===== src/rtl/riscv_pkg.sv =====
// Shared RISC-V pipeline definitions: data width, NOP encoding and the fetch-queue entry.
package riscv_pkg;

    localparam int unsigned XLEN = 32;

    // addi x0, x0, 0
    localparam logic [XLEN-1:0] NOP_INSTR = 32'h0000_0013;

    typedef struct packed {
        logic [XLEN-1:0] pc;
        logic [XLEN-1:0] instr;
    } fetch_entry_t;

    // Instruction fetch addresses are always word aligned.
    function automatic logic [XLEN-1:0] align_word(input logic [XLEN-1:0] addr);
        return addr & ~XLEN'(3);
    endfunction

endpackage


===== src/rtl/fetch_queue.sv =====
// Synchronous FIFO of fetched {pc, instr} entries. The head entry is visible combinationally
// so decode sees it in the same cycle it becomes valid. Flush beats push and pop.
module fetch_queue
    import riscv_pkg::*;
#(
    parameter int unsigned DEPTH = 2
) (
    input  logic                       clk,
    input  logic                       reset,
    input  logic                       push,
    input  fetch_entry_t               push_entry,
    input  logic                       pop,
    input  logic                       flush,
    output logic                       full,
    output logic                       empty,
    output logic [$clog2(DEPTH+1)-1:0] count,
    output fetch_entry_t               head
);
    localparam int unsigned CW = $clog2(DEPTH + 1);
    localparam int unsigned PW = (DEPTH > 1) ? $clog2(DEPTH) : 1;

    fetch_entry_t  r_mem [DEPTH];
    logic [PW-1:0] r_rd_ptr;
    logic [PW-1:0] r_wr_ptr;
    logic [CW-1:0] r_count;

    logic w_do_push;
    logic w_do_pop;

    // Pointers wrap at DEPTH, which need not be a power of two.
    function automatic logic [PW-1:0] ptr_inc(input logic [PW-1:0] p);
        if (p == PW'(DEPTH - 1)) begin
            return '0;
        end
        return p + PW'(1);
    endfunction

    assign full  = (r_count == CW'(DEPTH));
    assign empty = (r_count == '0);
    assign count = r_count;
    assign head  = r_mem[r_rd_ptr];

    // A push into a full queue is only taken when the head leaves in the same cycle.
    assign w_do_pop  = pop && !empty;
    assign w_do_push = push && (!full || w_do_pop);

    // Pointer and occupancy update; flush and reset empty the queue outright.
    always_ff @(posedge clk) begin
        if (reset || flush) begin
            r_rd_ptr <= '0;
            r_wr_ptr <= '0;
            r_count  <= '0;
        end else begin
            if (w_do_push) begin
                r_wr_ptr <= ptr_inc(r_wr_ptr);
            end
            if (w_do_pop) begin
                r_rd_ptr <= ptr_inc(r_rd_ptr);
            end
            if (w_do_push && !w_do_pop) begin
                r_count <= r_count + CW'(1);
            end else if (!w_do_push && w_do_pop) begin
                r_count <= r_count - CW'(1);
            end
        end
    end

    // Entry storage needs no reset: validity is carried entirely by r_count.
    always_ff @(posedge clk) begin
        if (w_do_push && !flush && !reset) begin
            r_mem[r_wr_ptr] <= push_entry;
        end
    end

endmodule


===== src/rtl/fetch_unit.sv =====
// Instruction-fetch front end: owns the PC, issues credit-limited requests to instruction
// memory, squashes responses owed to redirected-away requests and queues the rest for decode.
module fetch_unit
    import riscv_pkg::*;
#(
    parameter logic [XLEN-1:0] RESET_PC = 32'h0000_0000,
    parameter int unsigned     QDEPTH   = 2
) (
    input  logic            clk,
    input  logic            reset,
    input  logic            StallF,
    input  logic            PCSrcE,
    input  logic [XLEN-1:0] PCTargetE,
    output logic            imem_req_valid,
    input  logic            imem_req_ready,
    output logic [XLEN-1:0] imem_req_addr,
    input  logic            imem_rsp_valid,
    input  logic [XLEN-1:0] imem_rsp_data,
    output logic [XLEN-1:0] InstrF,
    output logic [XLEN-1:0] PCF,
    output logic [XLEN-1:0] PCPlus4F,
    output logic            inst_valid
);
    localparam int unsigned QW = $clog2(QDEPTH + 1);
    // Headroom for inflight + occupancy before the credit compare.
    localparam int unsigned CW = QW + 1;
    // Squashed responses can pile up across back-to-back redirects, since credit only
    // tracks live requests; the memory itself bounds how many are really outstanding.
    localparam int unsigned DW = 8;

    logic [XLEN-1:0] r_pc_next;
    logic [QW-1:0]   r_inflight;
    logic [DW-1:0]   r_discard;

    logic [QW-1:0]   w_occ;
    logic            w_full;
    logic            w_empty;
    fetch_entry_t    w_head;
    fetch_entry_t    w_push_entry;
    logic            w_pop;
    logic            w_issue;
    logic            w_rsp_live;
    logic            w_rsp_keep;
    logic            w_rsp_drop;
    logic [CW-1:0]   w_credit_used;
    logic [XLEN-1:0] w_rsp_pc;

    // Presentation, pop and credit decisions for the current cycle.
    always_comb begin
        inst_valid = !w_empty;
        InstrF     = inst_valid ? w_head.instr : NOP_INSTR;
        PCF        = inst_valid ? w_head.pc : RESET_PC;
        PCPlus4F   = PCF + XLEN'(4);

        // Redirect outranks both stall and pop.
        w_pop = inst_valid && !StallF && !PCSrcE;

        // Credit counts entries that will still hold a slot after this cycle's pop.
        w_credit_used  = CW'(r_inflight) + CW'(w_occ) - CW'(w_pop);
        imem_req_valid = !reset && !PCSrcE && (w_credit_used < CW'(QDEPTH));
        imem_req_addr  = r_pc_next;
        w_issue        = imem_req_valid && imem_req_ready;

        // Responses arrive in order, so the oldest live request sits inflight words behind
        // pc_next; squashed requests were removed from inflight when they were squashed.
        w_rsp_live = imem_rsp_valid && (r_discard == '0);
        w_rsp_drop = imem_rsp_valid && (r_discard != '0);
        w_rsp_keep = w_rsp_live && !PCSrcE && (!w_full || w_pop);
        w_rsp_pc   = r_pc_next - (XLEN'(r_inflight) << 2);

        w_push_entry.pc    = w_rsp_pc;
        w_push_entry.instr = imem_rsp_data;
    end

    // PC, in-flight and discard bookkeeping; every counter moves by its net change.
    always_ff @(posedge clk) begin
        if (reset) begin
            r_pc_next  <= RESET_PC;
            r_inflight <= '0;
            r_discard  <= '0;
        end else if (PCSrcE) begin
            // Everything still outstanding becomes owed-and-dropped, less the one arriving now.
            r_pc_next  <= align_word(PCTargetE);
            r_inflight <= '0;
            r_discard  <= r_discard + DW'(r_inflight) - DW'(imem_rsp_valid);
        end else begin
            if (w_issue) begin
                r_pc_next <= r_pc_next + XLEN'(4);
            end
            r_inflight <= r_inflight + QW'(w_issue) - QW'(w_rsp_live);
            if (w_rsp_drop) begin
                r_discard <= r_discard - DW'(1);
            end
        end
    end

    fetch_queue #(
        .DEPTH (QDEPTH)
    ) u_queue (
        .clk        (clk),
        .reset      (reset),
        .push       (w_rsp_keep),
        .push_entry (w_push_entry),
        .pop        (w_pop),
        .flush      (PCSrcE),
        .full       (w_full),
        .empty      (w_empty),
        .count      (w_occ),
        .head       (w_head)
    );

endmodule


===== config.mk =====
export PLATFORM = ihp-sg13g2
export DESIGN_NAME = fetch_unit
export DESIGN_NICKNAME = d
export VERILOG_FILES = /design/src/rtl/riscv_pkg.sv /design/src/rtl/fetch_queue.sv /design/src/rtl/fetch_unit.sv
export SDC_FILE = /design/constraint.sdc
export NUM_CORES = 1
export LEC_CHECK = 0
export BUFFER_PORTS_ARGS = -buffer_cell sg13g2_buf_4
export CAP_MARGIN = 40
export CORE_ASPECT_RATIO = 1.75
export CORE_MARGIN = 22
export CORE_UTILIZATION = 50
export CTS_BUF_LIST = sg13g2_buf_4 sg13g2_buf_8
export CTS_CLUSTER_SIZE = 8
export DETAILED_ROUTE_END_ITERATION = 6
export PLACE_DENSITY = 0.77
export SYNTH_ARGS = -nofsm -noshare
export SYNTH_HDL_FRONTEND = slang
export SYNTH_SLANG_ARGS = --single-unit

===== constraint.sdc =====
create_clock -name clk -period 2.1 [get_ports clk]
set_clock_uncertainty 0.05 [all_clocks]
set_input_delay 0.525 -clock clk [delete_from_list [all_inputs] [get_ports clk]]
set_output_delay 0.525 -clock clk [all_outputs]
set_load 0.01 [all_outputs]

==> metrics.md <==
| Metric | Value |
|---|---|
| Hold path cells | `2` |
| First drt pass iteration count | `4` |
| Crit path cell chain | `buf_8 -> nand3b_1 -> a221oi_1 -> buf_2 -> nand4_1 -> nor4_2 -> buf_2 -> buf_1 -> buf_8 -> nand3_1 -> xnor2_1 -> buf_4` |
| Minimum clock period | `2.484 ns` |
| Largest net degree at the start of global routing | `17` |
| Core area | `35690 um^2` |
| Initial antenna violation count | `0` |
| Placement Cell Area | `22350 um^2` |
| Netlist cell types | `33` |
| Die ar. | `55240 um^2` |
| Max Fanout on Critical Path | `4` |
| Tap cells | `0` |
| CTS tree | `built` |
| CP arrival | `1.91 ns` |
| Unrepaired setup endpoints after global routing | `true` |
| Overflow after GRT | `0` |
| Metal4 routed WL | `1341 um` |
| CTS Buf Count | `49` |
| Register area share after synthesis | `46.05%` |
| Synthesis-to-finish area growth | `33.11%` |
| Max-fanout violation count | `1` |
| Post-synthesis cell area | `17980 um^2` |
| Failing checks | `fanout limit, setup timing` |
| Reg-to-Reg Start | `imem_req_addr[2]$_SDFFE_PP0P_` |
| Hold EP | `u_queue.r_mem[0][60]$_DFFE_PP_` |
| Top cells by area, synth | `dfrbpq_1, mux2_1, nand2_1` |
| Worst-Skew Late Latency | `0.30 ns` |
| Worst Setup Path Type | `reg2out` |
| Worst vdd ir | `0.007845 V` |
| Sink Count | `169` |
| Syn Inst Count | `1145` |
| Max stage delay cell, worst path | `dfrbpq_2` |
| Cell family with the largest share of critical-path delay | `buffers and inverters` |
| Pwr dens | `437.0 nW/um^2` |
| Placed cells | `1552` |
| Hold Path Class | `reg2reg` |
| Starting Density | `50.39%` |
| CP Launch Type | `flip-flop` |
| Final setup viols | `23` |
| Slew @ Worst Pin | `0.3648 ns` |
| Synth warn | `1` |
| FF+latch count, synth | `169` |
| Hold buffer count at CTS | `0` |
| Final Cell Area | `23930 um^2` |
| Slew Limit Fails | `0` |
| WL/cell | `25.10 um` |
| Max Freq | `402.5 MHz` |
| Setup crit end kind | `output port` |
| Worst hold start | `u_queue.r_mem[0][60]$_DFFE_PP_` |
| Vias | `9143` |
| Commonest non-fill, non-tap cell in the layout | `buf_4` |
| Final WL | `40680 um` |
| Register area | `8281 um^2` |
| Final setup margin | `-0.3844 ns` |
| Max_cap viols | `0` |
| Layout Nets | `1684` |
| Syn_area_per_cell | `15.70 um^2` |
| Routability cong. | `0.5778` |
| Hold Vio Cnt, Final | `0` |
| Floorplan row count | `66` |
| PortBufs | `191` |
| Final HPWL DP | `32610 um` |
| Req. time, crit path | `1.52 ns` |
| Non-filler cells, final | `1621` |
| GRT Util Overall | `9.754%` |
| Die H | `294.9 um` |
| Starting DRC count in detailed routing | `484` |
| Drt drc | `0` |
| FF-to-FF End | `imem_req_addr[13]$_SDFFE_PP0P_` |
| Final ANT Viol Nets | `0` |
| Status | `finished, violations left` |
| Metal2 Wirelength | `22320 um` |
| FILL cells | `1777` |
| Cells on worst reg2reg path | `6` |
| Max clock buf depth | `3` |
| Metal3 WL post-DR | `17020 um` |
| Reg clk slew, reported paths | `0.03 ns` |
| Leakage | `896.1 nW` |
| Slew Limit Headroom | `85.45%` |
| Chip width | `187.4 um` |
| Clock Root Buffer | `buf_8` |
| Yosys top cell area share | `46.05%` |
| Commonest cells after routing, fill and taps aside | `buf_4, tiehi, dfrbpq_1` |
| Multi-input logic area | `8684 um^2` |
| Diodes inserted | `0` |
| Post-route clock period utilization | `118.3%` |
| Synth area leader | `dfrbpq_1` |
| Share of cells above drive strength 1 | `19.43%` |
| Ports | `200` |
| Worst hold slack | `0.2345 ns` |
| CP bufs+invs | `6` |
| Via density | `5.640` |
| Number of global-route vias before repair | `8948` |
| First-pass GRT wire length | `61820 um` |
| Htree depth | `5` |
| Reg2Reg Setup Slack | `0.33 ns` |
| Largest stage delay on the critical path | `0.20 ns` |
==> power breakdown <==
part | switching (mW) | internal, mW
registers | 0.355 | 5.53
clock network | 0.994 | 1.72
logic | 0.913 | 0.950
==> tightest hold or removal path: stages (launching register included) <==
cell and delay, ns:
dfrbpq_1 0.17, nand2_1 0.04, o21ai_1 0.04
==> worst max path at each step <==
stage | endpoint | slack, ns | depth (start not counted)
2_1_floorplan | PCPlus4F[26] | 0.02 | 9
3_3_place_gp | PCPlus4F[26] | -0.06 | 11
3_5_place_dp | PCPlus4F[26] | -0.13 | 11
4_1_cts | PCPlus4F[26] | -0.40 | 11
5_1_grt | PCPlus4F[23] | -0.52 | 12
6_report | PCPlus4F[25] | -0.38 | 12
==> metal layers <==
| metal | share of wire [%] | GRT usage [%] | vias up |
|---|---|---|---|
| Metal1 | - | - | 4792 |
| Metal3 | 42 | 14.12 | 229 |
| Metal4 | 3.3 | 0.2304 | 2 |
| Metal2 | 55 | 26.25 | 4120 |
| Metal5 | 0.0098 | 0 | - |
==> final cells by class <==
class	count	area share (%)
Clock buffer	49	4.829
Inverter	20	0.4624
Clock inverter	9	0.2047
Timing Repair Buffer	364	18.32
Tie cell	175	5.307
Multi-Input combinational cell	835	36.28
Sequential cell	169	34.60
==> stage by stage <==
stage          setup slack [ns]  power [mW]  setup TNS [ns]  utilization [%]
4_1_cts                 -0.3988       10.49          -7.429            66.67
6_report                -0.3844       10.46          -7.207            67.07
2_1_floorplan           0.01765       7.074               0                -
3_3_place_gp           -0.05907       7.665         -0.1871            62.63
3_5_place_dp            -0.1256       7.745         -0.8521            62.63
5_1_grt                 -0.5214       10.90          -10.99            67.07
==> sequential cells by signal, summed over array words and instances, names as in the netlist, named ones only <==
name              cells
u_queue.r_mem       124
imem_req_addr        30
r_discard             8
r_inflight            2
u_queue.count         2
u_queue.r_rd_ptr      1
u_queue.r_wr_ptr      1
==> cell families after synthesis <==
family / Yosys count / synth area share, %
compound gates: 217 / 11.46
other cells: 2 / 0.08073
simple gates: 470 / 22.89
flops: 169 / 46.05
mux: 73 / 7.367
buf+inv: 139 / 6.105
xor+xnor: 75 / 6.055
==> synth_stat cells <==
cell type,instances
buf_1,105
a21oi_1,96
nor2_1,71
nor4_1,16
and2_1,16
xnor2_1,46
tiehi,1
nor4_2,4
and4_1,11
mux2_1,73
buf_4,5
inv_1,20
dfrbpq_1,169
nand2b_1,62
nor3_1,25
a21oi_2,1
a21o_1,4
nor2b_1,18
a221oi_1,7
buf_2,7
nand3_1,40
nand4_1,18
and3_1,7
or4_1,3
nand2_1,155
nand3b_1,6
o21ai_1,90
tielo,1
a22oi_1,19
or3_1,7
or2_1,11
buf_16,2
xor2_1,29
==> what timing repair did <==
action,CTS,global route
resized for setup,35,23
hold endpoints to repair,0,0
setup endpoints to repair,51,55
pin swaps,9,9
setup buffers,7,6
(Power assumes the default switching activity.)
